This design was run with modified .lib files in place of the original ASAP7 PDK's. Gate delays, capacitances and power were changed (see the excerpt below), so these are not the results of the original ASAP7. The PDK's .lef, .gds and wire RC files are unchanged.

<file path="src/rtl/fb_pkg.sv">
// Shared framebuffer definitions: screen geometry, address width and the
// state encodings used by the plotter and the clear engine.
package fb_pkg;

  localparam int SCREEN_WIDTH  = 640;
  localparam int SCREEN_HEIGHT = 480;
  localparam int CENTER_Y      = SCREEN_HEIGHT / 2;
  localparam int ADDR_WIDTH    = $clog2(SCREEN_WIDTH * SCREEN_HEIGHT);

  // Oscilloscope trace plotter states.
  typedef enum logic [2:0] {
    PLOT_WAIT_CLEAR,
    PLOT_ARMED,
    PLOT_COMPUTE,
    PLOT_DRAW,
    PLOT_FULL
  } plot_state_e;

  // Framebuffer clear engine states.
  typedef enum logic [1:0] {
    CLR_IDLE,
    CLR_RUN,
    CLR_DONE
  } clear_state_e;

endpackage

</file>
<file path="src/rtl/sample_to_row.sv">
// Combinational mapping of a signed audio sample to a screen row:
// arithmetic scale-down, flip around the centre line, clamp to the screen.
module sample_to_row
  import fb_pkg::*;
#(
  parameter int SAMPLE_WIDTH = 24,
  parameter int COORD_WIDTH  = 16,
  parameter int SCALE_SHIFT  = 15
) (
  input  logic signed [SAMPLE_WIDTH-1:0] sample_i,
  output logic        [COORD_WIDTH-1:0]  row_o
);

  // Wide enough for both the sample and a coordinate plus a sign bit, so the
  // offset subtraction can never wrap before the clamp sees it.
  localparam int CW = ((SAMPLE_WIDTH > COORD_WIDTH) ? SAMPLE_WIDTH : COORD_WIDTH) + 1;

  localparam logic signed [CW-1:0]          CENTER_C = CW'(CENTER_Y);
  localparam logic signed [CW-1:0]          MAX_C    = CW'(SCREEN_HEIGHT - 1);
  localparam logic        [COORD_WIDTH-1:0] MAX_ROW  = COORD_WIDTH'(SCREEN_HEIGHT - 1);

  logic signed [CW-1:0] sample_ext;
  logic signed [CW-1:0] shifted;
  logic signed [CW-1:0] y_raw;

  assign sample_ext = {{(CW - SAMPLE_WIDTH){sample_i[SAMPLE_WIDTH-1]}}, sample_i};
  assign shifted    = sample_ext >>> SCALE_SHIFT;
  // Positive samples plot upward, so the scaled value is subtracted.
  assign y_raw      = CENTER_C - shifted;

  // Clamp the signed row into [0, SCREEN_HEIGHT-1].
  always_comb begin
    if (y_raw[CW-1]) begin
      row_o = '0;
    end else if (y_raw > MAX_C) begin
      row_o = MAX_ROW;
    end else begin
      row_o = y_raw[COORD_WIDTH-1:0];
    end
  end

endmodule

</file>
<file path="src/rtl/waveform_plotter.sv">
// Oscilloscope trace plotter: decimates the audio stream and draws one
// vertically connected column per kept sample into the back framebuffer,
// only in the window between the end of a clear and the end of the frame.
module waveform_plotter
  import fb_pkg::*;
#(
  parameter int SAMPLE_WIDTH = 24,
  parameter int COORD_WIDTH  = 16,
  parameter int SCALE_SHIFT  = 15,
  parameter int DECIMATE     = 64
) (
  input  logic                    clk,
  input  logic                    reset,
  input  logic [SAMPLE_WIDTH-1:0] sample_data,
  input  logic                    sample_valid,
  output logic                    sample_ready,
  input  logic                    clearing_framebuffer,
  output logic [ADDR_WIDTH-1:0]   pixel_addr,
  output logic                    pixel_data,
  output logic                    pixel_wr_en,
  output logic                    frame_full
);

  localparam int DCW = (DECIMATE > 1) ? $clog2(DECIMATE) : 1;

  localparam logic [DCW-1:0]         DECIM_LAST = DCW'(DECIMATE - 1);
  localparam logic [COORD_WIDTH-1:0] X_LAST     = COORD_WIDTH'(SCREEN_WIDTH - 1);
  localparam logic [COORD_WIDTH-1:0] CENTER_ROW = COORD_WIDTH'(CENTER_Y);
  localparam logic [ADDR_WIDTH-1:0]  ROW_PITCH  = ADDR_WIDTH'(SCREEN_WIDTH);

  // Linear framebuffer index; the multiplier is a constant, so this reduces
  // to shifts and adds ahead of the address register.
  function automatic logic [ADDR_WIDTH-1:0] pixel_index(
    input logic [COORD_WIDTH-1:0] y,
    input logic [COORD_WIDTH-1:0] x
  );
    return ADDR_WIDTH'(y) * ROW_PITCH + ADDR_WIDTH'(x);
  endfunction

  plot_state_e              state_q, state_d;
  logic [COORD_WIDTH-1:0]   x_q, x_d;
  logic [DCW-1:0]           decim_q, decim_d;
  logic [COORD_WIDTH-1:0]   prev_y_q, prev_y_d;
  logic [COORD_WIDTH-1:0]   y_cur_q, y_cur_d;
  logic [COORD_WIDTH-1:0]   y_end_q, y_end_d;
  logic                     first_col_q, first_col_d;
  logic [SAMPLE_WIDTH-1:0]  sample_q, sample_d;
  logic                     clr_q;
  logic                     sample_ready_q, sample_ready_d;
  logic [ADDR_WIDTH-1:0]    pixel_addr_q, pixel_addr_d;
  logic                     pixel_data_q, pixel_data_d;
  logic                     pixel_wr_en_q, pixel_wr_en_d;
  logic                     frame_full_q, frame_full_d;

  logic                     clear_done;
  logic                     handshake;
  logic [COORD_WIDTH-1:0]   row_new;
  logic [COORD_WIDTH-1:0]   y_start;

  assign clear_done = clr_q & ~clearing_framebuffer;
  assign handshake  = sample_valid & sample_ready_q;

  sample_to_row #(
    .SAMPLE_WIDTH (SAMPLE_WIDTH),
    .COORD_WIDTH  (COORD_WIDTH),
    .SCALE_SHIFT  (SCALE_SHIFT)
  ) u_sample_to_row (
    .sample_i (sample_q),
    .row_o    (row_new)
  );

  // Next-state and registered-output logic for the plotter FSM.
  always_comb begin
    // NOTE: every variable gets a default before the case so no path leaves
    // one unassigned, which would otherwise infer a latch.
    state_d       = state_q;
    x_d           = x_q;
    decim_d       = decim_q;
    prev_y_d      = prev_y_q;
    y_cur_d       = y_cur_q;
    y_end_d       = y_end_q;
    first_col_d   = first_col_q;
    sample_d      = sample_q;
    pixel_addr_d  = pixel_addr_q;
    pixel_wr_en_d = 1'b0;
    frame_full_d  = frame_full_q;
    y_start       = prev_y_q;

    unique case (state_q)
      PLOT_WAIT_CLEAR: begin
        if (clear_done) begin
          state_d      = PLOT_ARMED;
          x_d          = '0;
          decim_d      = '0;
          first_col_d  = 1'b1;
          frame_full_d = 1'b0;
        end
      end

      PLOT_ARMED: begin
        if (handshake) begin
          if (decim_q == DECIM_LAST) begin
            sample_d = sample_data;
            decim_d  = '0;
            state_d  = PLOT_COMPUTE;
          end else begin
            decim_d = decim_q + 1'b1;
          end
        end
      end

      PLOT_COMPUTE: begin
        // The first column of a frame has no predecessor to connect to.
        y_start       = first_col_q ? row_new : prev_y_q;
        y_cur_d       = y_start;
        y_end_d       = row_new;
        pixel_wr_en_d = 1'b1;
        pixel_addr_d  = pixel_index(y_start, x_q);
        state_d       = PLOT_DRAW;
      end

      PLOT_DRAW: begin
        // The registered write of y_cur_q is on the port this cycle.
        if (y_cur_q == y_end_q) begin
          prev_y_d    = y_end_q;
          first_col_d = 1'b0;
          if (x_q == X_LAST) begin
            frame_full_d = 1'b1;
            state_d      = PLOT_FULL;
          end else begin
            x_d     = x_q + 1'b1;
            state_d = PLOT_ARMED;
          end
        end else begin
          y_cur_d       = (y_cur_q < y_end_q) ? y_cur_q + 1'b1 : y_cur_q - 1'b1;
          pixel_wr_en_d = 1'b1;
          pixel_addr_d  = pixel_index(y_cur_d, x_q);
        end
      end

      PLOT_FULL: begin
        // Samples are acknowledged and dropped until the next clear.
      end

      default: state_d = PLOT_WAIT_CLEAR;
    endcase

    // A clear in progress owns the framebuffer and aborts any drawing.
    if (clearing_framebuffer) begin
      state_d       = PLOT_WAIT_CLEAR;
      pixel_wr_en_d = 1'b0;
      frame_full_d  = 1'b0;
    end

    sample_ready_d = (state_d == PLOT_WAIT_CLEAR) ||
                     (state_d == PLOT_ARMED)      ||
                     (state_d == PLOT_FULL);
    pixel_data_d   = pixel_wr_en_d;
  end

  // State, datapath and output registers with synchronous reset.
  always_ff @(posedge clk) begin
    // NOTE: the datapath registers are reset along with the control state so
    // a reset mid-frame can never leave a stale coordinate behind.
    if (reset) begin
      state_q        <= PLOT_WAIT_CLEAR;
      x_q            <= '0;
      decim_q        <= '0;
      prev_y_q       <= CENTER_ROW;
      y_cur_q        <= '0;
      y_end_q        <= '0;
      first_col_q    <= 1'b1;
      sample_q       <= '0;
      clr_q          <= 1'b0;
      sample_ready_q <= 1'b0;
      pixel_addr_q   <= '0;
      pixel_data_q   <= 1'b0;
      pixel_wr_en_q  <= 1'b0;
      frame_full_q   <= 1'b0;
    end else begin
      // NOTE: non-blocking assignments keep every register sampling the
      // pre-edge values, independent of statement order.
      state_q        <= state_d;
      x_q            <= x_d;
      decim_q        <= decim_d;
      prev_y_q       <= prev_y_d;
      y_cur_q        <= y_cur_d;
      y_end_q        <= y_end_d;
      first_col_q    <= first_col_d;
      sample_q       <= sample_d;
      clr_q          <= clearing_framebuffer;
      sample_ready_q <= sample_ready_d;
      pixel_addr_q   <= pixel_addr_d;
      pixel_data_q   <= pixel_data_d;
      pixel_wr_en_q  <= pixel_wr_en_d;
      frame_full_q   <= frame_full_d;
    end
  end

  assign sample_ready = sample_ready_q;
  assign pixel_addr   = pixel_addr_q;
  assign pixel_data   = pixel_data_q;
  assign pixel_wr_en  = pixel_wr_en_q;
  assign frame_full   = frame_full_q;

endmodule

</file>
<file path="config.mk">
export PLATFORM = asap7
export DESIGN_NAME = waveform_plotter
export DESIGN_NICKNAME = d
export VERILOG_FILES = /design/src/rtl/fb_pkg.sv /design/src/rtl/sample_to_row.sv /design/src/rtl/waveform_plotter.sv
export SDC_FILE = /design/constraint.sdc
export NUM_CORES = 1
export LEC_CHECK = 0
export BC_NLDM_LIB_FILES = /design/modified/asap7sc7p5t_AO_RVT_FF_nldm_211120.lib /design/modified/asap7sc7p5t_INVBUF_RVT_FF_nldm_220122.lib /design/modified/asap7sc7p5t_OA_RVT_FF_nldm_211120.lib /design/modified/asap7sc7p5t_SIMPLE_RVT_FF_nldm_211120.lib /design/modified/asap7sc7p5t_SEQ_RVT_FF_nldm_220123.lib
export BUFFER_PORTS_ARGS = -buffer_cell BUFx4_ASAP7_75t_R
export CAP_MARGIN = 10
export CORE_ASPECT_RATIO = 1.25
export CORE_MARGIN = 0.75
export CORE_UTILIZATION = 55
export CORNER = BC
export CTS_CLUSTER_SIZE = 30
export DETAILED_ROUTE_END_ITERATION = 10
export GPL_TIMING_DRIVEN = 0
export PLACE_DENSITY_LB_ADDON = 0.3
export SYNTH_ARGS = -nofsm -noshare
export SYNTH_HDL_FRONTEND = slang
export SYNTH_SLANG_ARGS = --single-unit
</file>
<file path="constraint.sdc">
# times in ps, capacitances in fF
create_clock -name clk -period 1560 [get_ports clk]
set_input_delay 312 -clock clk [delete_from_list [all_inputs] [get_ports clk]]
set_output_delay 312 -clock clk [all_outputs]
set_load 1 [all_outputs]
</file>
<file path="asap7_excerpts/config.mk">
# Excerpt of asap7/config.mk
# The design's config.mk overrides what is set with ?=.
export DONT_USE_CELLS          = *x1p*_ASAP7* *xp*_ASAP7*
export DONT_USE_CELLS          += SDF* ICG*
export PLACE_DENSITY ?= 0.60
export MIN_ROUTING_LAYER       ?= M2
export MIN_CLK_ROUTING_LAYER   ?= M4
export MAX_ROUTING_LAYER       ?= M7
</file>
<file path="asap7_excerpts/tech.lef">
# Excerpt of asap7/lef/asap7_tech_1x_201209.lef
LAYER M2
  TYPE ROUTING ;
  DIRECTION HORIZONTAL ;
  WIDTH 0.018 ;
  PITCH 0.045 0.036 ;
END M2
LAYER M3
  TYPE ROUTING ;
  DIRECTION VERTICAL ;
  PITCH 0.036 ;
  WIDTH 0.018 ;
END M3
LAYER M4
  TYPE ROUTING ;
  DIRECTION HORIZONTAL ;
  PITCH 0.048 ;
  WIDTH 0.024 ;
END M4
LAYER M5
  TYPE ROUTING ;
  DIRECTION VERTICAL ;
  PITCH 0.048 ;
  WIDTH 0.024 ;
END M5
LAYER M6
  TYPE ROUTING ;
  DIRECTION HORIZONTAL ;
  PITCH 0.064 ;
  WIDTH 0.032 ;
END M6
LAYER M7
  TYPE ROUTING ;
  DIRECTION VERTICAL ;
  PITCH 0.064 ;
  WIDTH 0.032 ;
  TYPE ROUTING ;
  DIRECTION VERTICAL ;
END M7
# Excerpt of asap7/lef/asap7sc7p5t_28_R_1x_220121a.lef
SITE asap7sc7p5t
  CLASS CORE ;
  SIZE 0.054 BY 0.270 ;
END asap7sc7p5t
</file>
<file path="asap7_excerpts/setRC.tcl">
# Excerpt of asap7/setRC.tcl
# kohm/um and fF/um, for estimates until the routed wires are extracted.
set_layer_rc -layer M2 -resistance 4.62311E-02 -capacitance 1.84542E-01
set_layer_rc -layer M3 -resistance 3.63251E-02 -capacitance 1.53955E-01
set_layer_rc -layer M4 -resistance 2.03083E-02 -capacitance 1.89434E-01
set_layer_rc -layer M5 -resistance 1.93005E-02 -capacitance 1.71593E-01
set_layer_rc -layer M6 -resistance 1.18619E-02 -capacitance 1.76146E-01
set_layer_rc -layer M7 -resistance 1.25311E-02 -capacitance 1.47030E-01
set_wire_rc -signal -resistance 3.23151E-02 -capacitance 1.73323E-01
set_wire_rc -clock -resistance 5.13971E-02 -capacitance 1.44549E-01
</file>
<file path="asap7_excerpts/modified/cells.lib">
/* modified .lib: these are not the original PDK's values */
/* Excerpt of the modified library that the flow read. Cells: for some kinds of gate, the type with
   the most total area after synthesis of the first run. It also covers part of the worst setup path
   after synthesis of the first run. Delay tables are given for some arcs of that path, cut to the
   rows and columns near its slews and loads. Where several tables fit an arc's edges, the slowest
   sets its delay; tables that set no delay on this path are left out. Further tables are examples,
   with their first few index points only. Units and nominal conditions, the same in each file, are
   given once. Other cells, attributes and tables are omitted. */
/* /design/modified/asap7sc7p5t_AO_RVT_FF_nldm_211120.lib (modified) */
library (asap7sc7p5t_AO_RVT_FF_nldm_211120) {
  delay_model : table_lookup;
  capacitive_load_unit (1,ff);
  leakage_power_unit : "1pW";
  time_unit : "1ps";
  voltage_unit : "1V";
  nom_voltage : 0.77;
  lu_table_template (delay_template_7x7_x1) {
    variable_1 : input_net_transition;
    variable_2 : total_output_net_capacitance;
  }
  cell (AO21x1_ASAP7_75t_R) {
    area : 0.08748;
    leakage_power () {
      value : 143.526;
    }
    pin (Y) {
      direction : output;
      function : "(A1 * A2) + (B)";
    }
    pin (A1) {
      direction : input;
      capacitance : 0.76261;
    }
    pin (A2) {
      direction : input;
      capacitance : 0.780033;
    }
    pin (B) {
      direction : input;
      capacitance : 0.780389;
    }
  }
  cell (AOI22x1_ASAP7_75t_R) {
    area : 0.1458;
    pin (Y) {
      direction : output;
      function : "(!A1 * !B1) + (!A1 * !B2) + (!A2 * !B1) + (!A2 * !B2)";
      timing () {
        related_pin : "A1";
        timing_sense : negative_unate;
        timing_type : combinational;
        when : "(A2 * !B1 * B2)";
        cell_fall (delay_template_7x7_x1) {
          index_1 ("5, 10, 20, 40");
          index_2 ("5.76, 11.52, 23.04");
          values ( \
            "14.6626, 24.9046, 45.3012", \
            "15.5393, 25.8047, 46.1882", \
            "17.2873, 27.6004, 48.0477", \
            "20.3895, 31.1915, 51.6719" \
          );
        }
      }
    }
    pin (A1) {
      direction : input;
      capacitance : 1.47466;
    }
    pin (A2) {
      direction : input;
      capacitance : 1.642;
    }
    pin (B1) {
      direction : input;
      capacitance : 1.35692;
    }
    pin (B2) {
      direction : input;
      capacitance : 1.53573;
    }
  }
}
/* /design/modified/asap7sc7p5t_INVBUF_RVT_FF_nldm_220122.lib (modified) */
library (asap7sc7p5t_INVBUF_RVT_FF_nldm_211120) {
  lu_table_template (delay_template_7x7_x1) {
    variable_1 : input_net_transition;
    variable_2 : total_output_net_capacitance;
  }
  cell (BUFx2_ASAP7_75t_R) {
    area : 0.0729;
    leakage_power () {
      value : 140.905;
    }
    pin (Y) {
      direction : output;
      function : "A";
      timing () {
        related_pin : "A";
        timing_sense : positive_unate;
        timing_type : combinational;
        cell_rise (delay_template_7x7_x1) {
          index_1 ("10, 20, 40, 80");
          index_2 ("1.44, 2.88, 5.76");
          values ( \
            "13.5125, 15.681, 19.5384", \
            "16.0812, 18.2362, 22.0838", \
            "19.5686, 21.793, 25.6533", \
            "24.0677, 26.4154, 30.3659" \
          );
        }
      }
    }
    pin (A) {
      direction : input;
      capacitance : 0.611665;
    }
  }
  cell (INVx1_ASAP7_75t_R) {
    area : 0.04374;
    leakage_power () {
      value : 67.8417;
    }
    pin (Y) {
      direction : output;
      function : "!A";
    }
    pin (A) {
      direction : input;
      capacitance : 0.916179;
    }
  }
  cell (INVx3_ASAP7_75t_R) {
    area : 0.0729;
    pin (Y) {
      direction : output;
      function : "!A";
      timing () {
        related_pin : "A";
        timing_sense : negative_unate;
        timing_type : combinational;
        cell_fall (delay_template_7x7_x1) {
          index_1 ("20, 40");
          index_2 ("2.88, 5.76");
          values ( \
            "7.08385, 9.94968", \
            "8.92388, 12.782" \
          );
        }
      }
    }
    pin (A) {
      direction : input;
      capacitance : 2.62566;
    }
  }
}
/* /design/modified/asap7sc7p5t_OA_RVT_FF_nldm_211120.lib (modified) */
library (asap7sc7p5t_OA_RVT_FF_nldm_211120) {
  lu_table_template (delay_template_7x7_x1) {
    variable_1 : input_net_transition;
    variable_2 : total_output_net_capacitance;
  }
  cell (OA211x2_ASAP7_75t_R) {
    area : 0.11664;
    leakage_power () {
      value : 182.384;
    }
    pin (Y) {
      direction : output;
      function : "(A1 * B * C) + (A2 * B * C)";
      timing () {
        related_pin : "A1";
        timing_sense : positive_unate;
        timing_type : combinational;
        cell_rise (delay_template_7x7_x1) {
          index_1 ("5, 10, 20");
          index_2 ("1.44, 2.88");
          values ( \
            "10.4539, 12.0115", \
            "11.2205, 12.7264", \
            "12.6965, 14.239" \
          );
        }
      }
    }
    pin (A1) {
      direction : input;
      capacitance : 0.638576;
    }
    pin (A2) {
      direction : input;
      capacitance : 0.673094;
    }
    pin (B) {
      direction : input;
      capacitance : 0.51568;
    }
    pin (C) {
      direction : input;
      capacitance : 0.527768;
    }
  }
}
/* /design/modified/asap7sc7p5t_SIMPLE_RVT_FF_nldm_211120.lib (modified) */
library (asap7sc7p5t_SIMPLE_RVT_FF_nldm_250407) {
  lu_table_template (delay_template_7x7) {
    variable_1 : input_net_transition;
    variable_2 : total_output_net_capacitance;
  }
  power_lut_template (power_template_7x7) {
    variable_1 : input_transition_time;
    variable_2 : total_output_net_capacitance;
  }
  cell (AND2x2_ASAP7_75t_R) {
    area : 0.08748;
    cell_leakage_power : 139.826;
    leakage_power () {
      value : 139.826;
    }
    pin (Y) {
      direction : output;
      function : "(A * B)";
    }
    pin (A) {
      direction : input;
      capacitance : 0.712564;
    }
    pin (B) {
      direction : input;
      capacitance : 0.727034;
    }
  }
  cell (AND4x1_ASAP7_75t_R) {
    area : 0.10206;
    pin (Y) {
      direction : output;
      function : "(A * B * C * D)";
      timing () {
        related_pin : "C";
        timing_sense : positive_unate;
        timing_type : combinational;
        cell_rise (delay_template_7x7) {
          index_1 ("10, 20, 40");
          index_2 ("0.72, 1.44");
          values ( \
            "13.6275, 15.4182", \
            "14.5182, 16.3043", \
            "15.8813, 17.7247" \
          );
        }
      }
    }
    pin (A) {
      direction : input;
      capacitance : 0.828563;
    }
    pin (B) {
      direction : input;
      capacitance : 0.773462;
    }
    pin (C) {
      direction : input;
      capacitance : 0.77126;
    }
    pin (D) {
      direction : input;
      capacitance : 0.793871;
    }
  }
  cell (FAx1_ASAP7_75t_R) {
    area : 0.20412;
    cell_leakage_power : 261.774;
    leakage_power () {
      value : 261.774;
    }
    pin (CON) {
      direction : output;
      function : "(!A * !B) + (!A * !CI) + (!B * !CI)";
    }
    pin (SN) {
      direction : output;
      function : "(A * B * !CI) + (A * !B * CI) + (!A * B * CI) + (!A * !B * !CI)";
    }
    pin (A) {
      direction : input;
      capacitance : 2.39064;
    }
    pin (B) {
      direction : input;
      capacitance : 2.62312;
    }
    pin (CI) {
      direction : input;
      capacitance : 1.93201;
    }
  }
  cell (MAJx2_ASAP7_75t_R) {
    area : 0.13122;
    pin (Y) {
      direction : output;
      function : "(A * B) + (A * C) + (B * C)";
      timing () {
        related_pin : "C";
        timing_sense : positive_unate;
        timing_type : combinational;
        when : "(!A * B)";
        cell_fall (delay_template_7x7) {
          index_1 ("5, 10, 20");
          index_2 ("1.44, 2.88");
          values ( \
            "17.7256, 20.0417", \
            "18.9578, 21.2717", \
            "21.1803, 23.4894" \
          );
        }
      }
    }
    pin (A) {
      direction : input;
      capacitance : 0.772304;
    }
    pin (B) {
      direction : input;
      capacitance : 1.46332;
    }
    pin (C) {
      direction : input;
      capacitance : 1.26016;
    }
  }
  cell (NAND2x1_ASAP7_75t_R) {
    area : 0.08748;
    cell_leakage_power : 114.646;
    leakage_power () {
      value : 114.646;
    }
    pin (Y) {
      direction : output;
      function : "(!A) + (!B)";
      internal_power () {
        related_pin : "B";
        rise_power (power_template_7x7) {
          index_1 ("5, 10, 20");
          index_2 ("0.72, 1.44, 2.88");
          values ( \
            "0.295251, 0.322805, 0.348016", \
            "0.269286, 0.293192, 0.320998", \
            "0.260107, 0.274408, 0.293594" \
          );
        }
      }
    }
    pin (A) {
      direction : input;
      capacitance : 1.38109;
    }
    pin (B) {
      direction : input;
      capacitance : 1.3831;
    }
  }
  cell (NAND2x2_ASAP7_75t_R) {
    area : 0.1458;
    pin (Y) {
      direction : output;
      function : "(!A) + (!B)";
      timing () {
        related_pin : "B";
        timing_sense : negative_unate;
        timing_type : combinational;
        cell_rise (delay_template_7x7) {
          index_1 ("40, 80, 160");
          index_2 ("1.44, 2.88, 5.76");
          values ( \
            "11.1807, 14.1955, 19.0471", \
            "15.2774, 19.2546, 25.6248", \
            "21.6119, 26.7492, 35.202" \
          );
        }
      }
    }
    pin (A) {
      direction : input;
      capacitance : 2.68684;
    }
    pin (B) {
      direction : input;
      capacitance : 2.84385;
    }
  }
  cell (NOR2x1_ASAP7_75t_R) {
    area : 0.08748;
    cell_leakage_power : 96.3331;
    leakage_power () {
      value : 96.3331;
    }
    pin (Y) {
      direction : output;
      function : "(!A * !B)";
      timing () {
        related_pin : "A";
        timing_sense : negative_unate;
        timing_type : combinational;
        cell_rise (delay_template_7x7) {
          index_1 ("5, 10, 20");
          index_2 ("0.72, 1.44");
          values ( \
            "7.07036, 9.03887", \
            "8.34035, 10.3717", \
            "9.97651, 12.3984" \
          );
        }
      }
    }
    pin (A) {
      direction : input;
      capacitance : 1.3618;
    }
    pin (B) {
      direction : input;
      capacitance : 1.38024;
    }
  }
  cell (OR3x1_ASAP7_75t_R) {
    area : 0.08748;
    cell_leakage_power : 145.613;
    leakage_power () {
      value : 145.613;
    }
    pin (Y) {
      direction : output;
      function : "(A) + (B) + (C)";
      timing () {
        related_pin : "A";
        timing_sense : positive_unate;
        timing_type : combinational;
        cell_rise (delay_template_7x7) {
          index_1 ("5, 10, 20");
          index_2 ("0.72, 1.44");
          values ( \
            "7.68886, 9.2909", \
            "8.77199, 10.3761", \
            "10.2515, 11.8786" \
          );
        }
      }
    }
    pin (A) {
      direction : input;
      capacitance : 0.77136;
    }
    pin (B) {
      direction : input;
      capacitance : 0.723561;
    }
    pin (C) {
      direction : input;
      capacitance : 0.762596;
    }
  }
  cell (XNOR2x2_ASAP7_75t_R) {
    area : 0.16038;
    cell_leakage_power : 191.413;
    leakage_power () {
      value : 191.413;
    }
    pin (Y) {
      direction : output;
      function : "(A * B) + (!A * !B)";
      timing () {
        related_pin : "B";
        timing_sense : negative_unate;
        timing_type : combinational;
        when : "!A";
        cell_fall (delay_template_7x7) {
          index_1 ("5, 10, 20");
          index_2 ("1.44, 2.88");
          values ( \
            "20.3848, 22.5384", \
            "21.3809, 23.5303", \
            "22.9664, 25.1169" \
          );
        }
      }
      internal_power () {
        related_pin : "B";
        rise_power (power_template_7x7) {
          index_1 ("5, 10");
          index_2 ("1.44, 2.88");
          values ( \
            "1.78095, 1.80906", \
            "1.76394, 1.79036" \
          );
        }
      }
    }
    pin (A) {
      direction : input;
      capacitance : 1.30951;
    }
    pin (B) {
      direction : input;
      capacitance : 1.22735;
    }
  }
}
/* /design/modified/asap7sc7p5t_SEQ_RVT_FF_nldm_220123.lib (modified) */
library (asap7sc7p5t_SEQ_RVT_FF_nldm_220123) {
  lu_table_template (delay_template_7x7) {
    variable_1 : input_net_transition;
    variable_2 : total_output_net_capacitance;
  }
  power_lut_template (passive_power_template_7x1) {
    variable_1 : input_transition_time;
  }
  cell (DFFHQNx1_ASAP7_75t_R) {
    area : 0.2916;
    leakage_power () {
      value : 176.317;
    }
    pin (QN) {
      direction : output;
      function : "IQN";
      timing () {
        related_pin : "CLK";
        timing_sense : non_unate;
        timing_type : rising_edge;
        cell_fall (delay_template_7x7) {
          index_1 ("5, 10");
          index_2 ("5.76, 11.52");
          values ( \
            "51.9383, 67.1592", \
            "53.5126, 68.7184" \
          );
        }
      }
    }
    pin (CLK) {
      direction : input;
      capacitance : 0.54289;
      internal_power () {
        when : "(!D * !QN)";
        fall_power (passive_power_template_7x1) {
          index_1 ("5, 10");
          values ( \
            "0.598549, 0.593718" \
          );
        }
      }
    }
    pin (D) {
      direction : input;
      capacitance : 0.646204;
    }
    ff (IQN,IQNN) {
      clocked_on : "CLK";
      next_state : "!D";
    }
  }
}
</file>
# results with the modified .lib
---- Use of the excerpt's cells after synthesis of the first run ----
cells by type
  library cell      number  total area (µm²)
  DFFHQNx1          92      26.827
  NAND2x1           93      8.136
  XNOR2x2           45      7.217
  OA211x2           51      5.949
  AO21x1            56      4.899
  AND2x2            48      4.199
  BUFx2             53      3.864
  INVx1             75      3.280
  OR3x1             35      3.062
  FAx1              12      2.449
  NOR2x1            27      2.362
  AND4x1            18      1.837
  MAJx2             9       1.181
  AOI22x1           3       0.437
  NAND2x2           1       0.146
  INVx3             1       0.073
  other types (34)  222     27.600
  all cells         841     103.518

---- Worst setup path after synthesis of the first run, arc by arc ----
Ideal clock, no wire load.
start of the path
  path type ............................... register to register
  launch clock arrival .................... 0.0 ps
arc by arc
  library cell    arc      edge in and out  input transition (ps)  fanout  load capacitance (fF)  arc delay (ps)
  DFFHQNx1        CLK->QN  rise->fall       0.0                    6       6.63                   52.7
  INVx1           A->Y     fall->rise       43.5                   4       3.38                   20.4
  AO211x2         A1->Y    rise->rise       25.7                   1       0.70                   22.3
  AO22x2          A1->Y    rise->rise       6.8                    3       3.14                   17.8
  AOI22x1         A1->Y    rise->fall       12.5                   7       7.64                   19.3
  NAND2x2         B->Y     fall->rise       40.8                   4       5.09                   18.0
  INVx3           A->Y     rise->fall       21.3                   5       5.56                   9.9
  FAx1            CI->CON  fall->rise       12.1                   1       0.61                   13.6
  BUFx2           A->Y     rise->rise       27.9                   5       5.58                   23.3
  INVx1           A->Y     rise->fall       18.7                   2       1.54                   8.7
  AND3x1          C->Y     fall->fall       10.5                   4       2.84                   11.6
  AND2x2          B->Y     fall->fall       10.1                   2       1.50                   9.7
  [6 not listed]  --       --               --                     --      --                     --
  XNOR2x2         B->Y     rise->fall       7.3                    1       0.78                   19.9
  AO21x1          A2->Y    fall->fall       5.8                    1       2.62                   16.9
  FAx1            B->CON   fall->rise       14.5                   2       2.85                   26.3
  INVx1           A->Y     rise->fall       46.3                   1       1.46                   11.8
  MAJx2           B->Y     fall->fall       14.8                   1       1.26                   21.0
  MAJx2           C->Y     fall->fall       8.2                    1       1.93                   19.3
  FAx1            CI->CON  fall->rise       9.8                    2       1.64                   18.0
  INVx1           A->Y     rise->fall       33.7                   1       1.16                   9.3
  AO211x2         C->Y     fall->fall       11.4                   4       3.56                   18.9
  AOI211x1        B->Y     fall->rise       11.5                   2       1.48                   12.3
  AND4x1          C->Y     rise->rise       19.9                   1       1.15                   15.6
  AO211x2         A2->Y    rise->rise       8.1                    1       0.65                   17.2
at the end point
  arrival time ............................ 559.2 ps
  data required time ...................... 1,544.5 ps
  setup slack ............................. 985.3 ps

# results with the modified .lib
==> results of run 1 <==
==> cells by family (layout without fill, tap and decap cells) <==
kind of cell               count (synthesis)  count (layout)  synth area share
xor gates and xnor gates                  59              59           0.09197
and+or+nand+nor                          306             306            0.2700
adders and majority gates                 21              21           0.03507
DFF                                       92              92            0.2592
buffers and inverters                    142             192           0.08479
AOI/OAI and AO/OA                        221             221            0.2590
==> synthesized netlist by cell type, drive strengths merged <==
library cell  number
AOI211            13
XOR2              11
OR2               14
BUF               63
AO211              9
NOR3               4
OAI22              3
OA21              39
OA31               2
AND5               4
OR4               13
AO33               1
DFFHQN            92
OA222              1
OA221              3
MAJ                9
OR3               37
AOI21              8
AO22               7
AOI22              3
NAND3              2
AO21              56
OAI21             13
AND3              43
AO31               2
INV               79
OA211             51
NAND2             94
AO32               3
OR5                1
FA                12
XNOR2             48
AO221              7
NOR2              27
AND2              49
AND4              18
==> layout by cell type, fill, tap and decap left out, types with 3 or more instances in the layout <==
master / instances
AO221x1: 6
OR4x1: 13
AOI211x1: 13
DFFHQNx1: 92
OAI21x1: 13
AND3x1: 43
INVx1: 75
OA21x2: 39
INVx4: 5
OR3x1: 35
MAJx2: 9
NOR3x1: 4
BUFx3: 3
AO21x1: 56
BUFx6f: 4
OA211x2: 51
BUFx2: 53
OAI22x1: 3
AO22x2: 4
AND5x1: 4
OR2x2: 14
AOI21x1: 8
NAND2x1: 93
AOI22x1: 3
AND2x2: 48
AO22x1: 3
FAx1: 12
XNOR2x1: 3
OA221x2: 3
AO32x1: 3
AO211x2: 9
BUFx4: 43
NOR2x1: 27
XNOR2x2: 45
AND4x1: 18
XOR2x2: 10
==> flip-flops by register name (all words and copies together), names as in the netlist, 3 cells and up <==
name	flops
pixel_addr	19
x_q	16
y_cur_q	16
prev_y_q	9
sample_q	9
y_end_q	9
decim_q	6
state_q	3
==> power by group <==
| part | switching (W) | internal (W) |
|---|---|---|
| clock network | 0.0000387 | 0.0000169 |
| registers | 0.0000000896 | 0.0000723 |
| logic | 0.00000310 | 0.00000168 |
==> per-stage QoR <==
step | setup WS [ps] | hold slack, ps
2_1_floorplan | 985.3 | 40.24
3_3_place_gp | 948.1 | 41.39
3_5_place_dp | 945.0 | 41.75
4_1_cts | 947.7 | 42.25
5_1_grt | 930.6 | 43.60
6_report | 946.0 | 41.45
==> per-layer routing <==
| layer | up-vias | wire [um] | track usage |
|---|---|---|---|
| M7 | - | 0 | 0 |
| M6 | 0 | 0 | 0 |
| M5 | 0 | 54 | 0.03401 |
| M4 | 48 | 147 | 0.01699 |
| M3 | 332 | 1123 | 0.2431 |
| M2 | 4228 | 783 | 0.2506 |
| M1 | 2959 | - | - |
==> worst min-delay path: stages (launching register included) <==
cell and delay (ps):
DFFHQNx1 49, OAI21x1 4, AND3x1 7
==> final timing paths <==
| path | from | end | cells past startpoint |
|---|---|---|---|
| max | y_cur_q[1] | pixel_addr[18] | 29 |
| max reg2reg | y_cur_q[1] | pixel_addr[18] | 29 |
| min | decim_q[0] | decim_q[1] | 2 |
| min reg2reg | decim_q[0] | decim_q[1] | 2 |
==> cell type report <==
type                            instances  area, sq um  share of cell area
Tap cell                              112        3.266             0.02915
Timing Repair Buffer                   34        3.470             0.03097
Inverter                               79        3.572             0.03188
Multi-Input combinational cell        607        67.91              0.6061
Clock inverter                          7       0.8748            0.007807
Sequential cell                        92        26.83              0.2394
Clock buffer                            9       0.9185            0.008198
Buffer                                 63        5.205             0.04645
==> impl_metrics.tcl, run 1 <==
set metrics [dict create \
    finalSetupViolCount 0 \
    grt.total_usage 0.1127 \
    globalRouteOverflowTotal 0 \
    dp.cells 987 \
    p_total_w 0.0001330 \
    syn_avg_cell_area_sq_um 0.1231 \
    worstSkewPairLatency_ps 51 \
    fin_crit_ps 614.0 \
    cts-resized-gates 0 \
    yosys-top-cells-area "DFFHQNx1, NAND2x1, XNOR2x2" \
    clock_skew_ps 5.613 \
    drt.antenna.violating_nets 0 \
    place_congestion 0.6052 \
    avgViaCountPerCell 7.544 \
    cts_tree "built" \
    cp-end-kind "register" \
    synth_area_sq_um 103.5 \
    dr.pass1.iters 3 \
    die_x_um 13.77 \
    core_area_sq_um 185.3 \
    fin_area_sq_um 112.0 \
    slowest_delay_ps 63 \
    grt_pass1_vias 6757 \
    cts_num_sinks 92 \
    drive_gt1_frac 0.4040 \
    maxCapViolations 0 \
    rsz0062_at_grt "false" \
    place_area_sq_um 110.3 \
    worstHoldPathType "reg2reg" \
    cts_root_buf "BUFx4" \
    yosysWarnings 1 \
    fin_util 0.6045 \
    drcViolationCount 0 \
    wl_um 2109 \
    critPathLaunchType "register" \
    ir_drop_uv 561.6 \
    tightest_slew_ps 79.90 \
    drt-initial-drc-count 216 \
    crit_buf_inv 6 \
    num_rows 56 \
    critPathRequiredTime_ps 1602 \
    synth_top_area_share 0.2592 \
    hold_viol_final 0 \
    clk_pin_slew_ps 23 \
    report.final.slew_viol_count 0 \
    initial_utilization 0.5585 \
    worstSetupPathType "reg2reg" \
    path_delay_family "compound AO/OA/AOI/OAI gates" \
    num_antenna_cells 0 \
    crit_slowest_cell "DFFHQNx1" \
    fillers 1024 \
    grt_max_degree 19 \
    fin_nets 926 \
    finalCritPeriodShare 0.3936 \
    htreeDepth 3 \
    dpl.hpwl_um 1619 \
    ys_seq_area_frac 0.2592 \
    max-slew-margin-rel 0.7503 \
    max_clock_freq_mhz 1629 \
    grt_pass1_wl_um 3329 \
    worstPathMaxFanout 7 \
    postCtsHoldBufs 0 \
    tns_ps 0 \
    post-cts-setup-buffers 0 \
    numCtsBuffers 9 \
    boundaryPins 51 \
    syn-instance-count 841 \
    clock_path_buffers 2 \
    status "complete, no violations" \
    routedWlPerCell_um 2.103 \
    ys_ff_latch 92 \
    die_area_sq_um 231.9 \
    syn_to_final_growth_pct 8.239 \
    cp.arrival_ps 656 \
    p_leak_nw 131.9 \
    synth_top_cell_by_area "DFFHQNx1" \
    powerDensity_mw_per_mm2 1187 \
    synth_nets 881 \
    vias 7567 \
    final_cells 1003 \
    die_y_um 16.84 \
    rrSetupSlack_ps 946 \
    portBuffers 34 \
    ys_types 50 \
]
Power figures use the tool's default switching activity.
==> run 2: changes to the inputs <==
clock period = 515 ps   (was 1560 ps; I/O delays follow)
# results with the modified .lib
==> impl_metrics.tcl, run 2 (synthesized netlist as in run 1, its figures left out) <==
set metrics [dict create \
    status "finished, violations left" \
    violations "setup timing" \
    p_sw_w 0.0001270 \
    rsz0062_at_grt "true" \
    cts_tree "built" \
    max_clock_freq_mhz 1820 \
    dr.pass1.iters 4 \
    syn_to_final_growth_pct 10.83 \
    boundaryPins 51 \
    rr_startpoint "y_cur_q[5]" \
    crit_slowest_cell "DFFHQNx1" \
    p_leak_nw 139.7 \
    ir_drop_uv 1752 \
    pwr-share-comb 0.036 \
    clock_skew_ps 4.933 \
    routedWlPerCell_um 2.081 \
    clk_pin_slew_ps 24 \
    cp_common_cell "XNOR2x2" \
    initial_utilization 0.5585 \
    avgViaCountPerCell 7.384 \
    die_x_um 13.77 \
    grt_pass1_wl_um 3338 \
    finalSetupViolCount 3 \
    drt.antenna.violating_nets 0 \
    p_int_w 0.0002762 \
    powerDensity_mw_per_mm2 3516 \
    cts_root_buf "BUFx4" \
    finalCritPeriodShare 1.067 \
    fillers 1022 \
    postCtsHoldBufs 0 \
    worstSkewPairLatency_ps 50 \
    cp.arrival_ps 590 \
    fin_nets 954 \
    min-delay-start "decim_q[5]" \
    maxCapViolations 0 \
    seqPwrFrac 0.544 \
    vias 7613 \
    place_congestion 0.5893 \
    tns_ps -82.19 \
    drcViolationCount 0 \
    rrSetupSlack_ps -35 \
    num_rows 56 \
    layout_commonest_cell "NAND2x1" \
    max-slew-margin-rel 0.7542 \
    dp.cells 987 \
    report.final.slew_viol_count 0 \
    clock_path_buffers 2 \
    place_area_sq_um 110.3 \
    drt-initial-drc-count 121 \
    pwr-share-clk 0.420 \
    drive_gt1_frac 0.4385 \
    worstHoldPathType "reg2reg" \
    critPathLaunchType "register" \
    critPathRequiredTime_ps 555 \
    die_area_sq_um 231.9 \
    crit_path_start "y_cur_q[5]" \
    htreeDepth 3 \
    tightest_slew_ps 78.64 \
    p_sw_frac 0.3149 \
    wl_um 2145 \
    layout_common_cells "NAND2x1, DFFHQNx1, INVx1, AO21x1, BUFx2" \
    num_antenna_cells 0 \
    largest_reg_flops 19 \
    portBuffers 34 \
    globalRouteOverflowTotal 0 \
    fin_ws_ps -34.59 \
    dpl.hpwl_um 1615 \
    worstSetupPathType "reg2reg" \
    final_cells 1031 \
    grt.total_usage 0.1127 \
    core_area_sq_um 185.3 \
    fin_crit_ps 549.6 \
    grt_max_degree 19 \
    cp-end-kind "register" \
    grt_pass1_vias 6845 \
    slowest_delay_ps 49 \
    worstPathMaxFanout 4 \
    numCtsBuffers 9 \
    cts_num_sinks 92 \
    fin_area_sq_um 114.7 \
    hold_viol_final 0 \
    die_y_um 16.84 \
]
## run 2: cell types whose count changed in the layout (fill, tap and decap cells not counted), sizes merged
cell / change
BUF: +28
INV: +1
CKINVDC: -1
## run 2: final timing paths
path	endpoint	cells after the start
worst max register to register	pixel_addr[18]	30
worst min-delay path	decim_q[5]	2
worst max-delay path	pixel_addr[18]	30
worst min register to register	decim_q[5]	2
## run 2: critical path: cells and delay by family, from the launching register on
kind | cells | cell delay (ps)
xor+xnor | 5 | 103
simple gates | 7 | 96
compound gates | 6 | 96
flops | 1 | 49
fa+ha+maj | 6 | 119
buf+inv | 6 | 70
## run 2: power groups by stage
stage / sequential (W) / clock [W] / combinational [W]
2_1_floorplan: 0.000229 / 0 / 0.00000912
3_3_place_gp: 0.000229 / 0 / 0.0000146
3_5_place_dp: 0.000229 / 0 / 0.0000146
4_1_cts: 0.000219 / 0.000171 / 0.0000146
5_1_grt: 0.000219 / 0.000178 / 0.0000151
6_report: 0.000219 / 0.000169 / 0.0000146
## run 2: cell type report
cell class              instances  area (sq um)  area share
plain buffers                  63         5.307     0.04626
clock buffers                   9        0.9185    0.008006
clock inverters                 7        0.6853    0.005973
inverters                      79         3.630     0.03164
multi-input cells             607         68.02      0.5928
flip-flops and latches         92         26.93      0.2347
well taps                     112         3.266     0.02847
repair buffers                 62         5.978     0.05210
## run 2: stage by stage
step,hold WS [ps],setup slack [ps],power (W),utilization
after detailed placement,41.59,-77.28,0.0002431,0.5953
final,42.54,-34.59,0.0004034,0.6190
after global routing,43.77,-48.86,0.0004122,0.6190
after global placement,41.55,-75.85,0.0002432,0.5953
after CTS,42.32,-23.18,0.0004050,0.6165
after floorplan,40.24,-41.93,0.0002377,-
## run 2: per-layer routing
layer / up-vias / part of all wire / global-route usage / wire [um]
M7: - / 0 / 0 / 0
M6: 0 / 0 / 0 / 0
M5: 0 / 0.022 / 0.02721 / 47
M4: 42 / 0.069 / 0.01750 / 147
M3: 359 / 0.54 / 0.2529 / 1154
M2: 4198 / 0.37 / 0.2442 / 796
M1: 3014 / - / - / -
## run 2: repair_timing
| action | in CTS | in global routing |
|---|---|---|
| setup buffers | 23 | 5 |
| pin swaps | 13 | 18 |
| endpoints found under the setup margin | 5 | 4 |
| resized for setup | 13 | 2 |
| cloned | 0 | 0 |
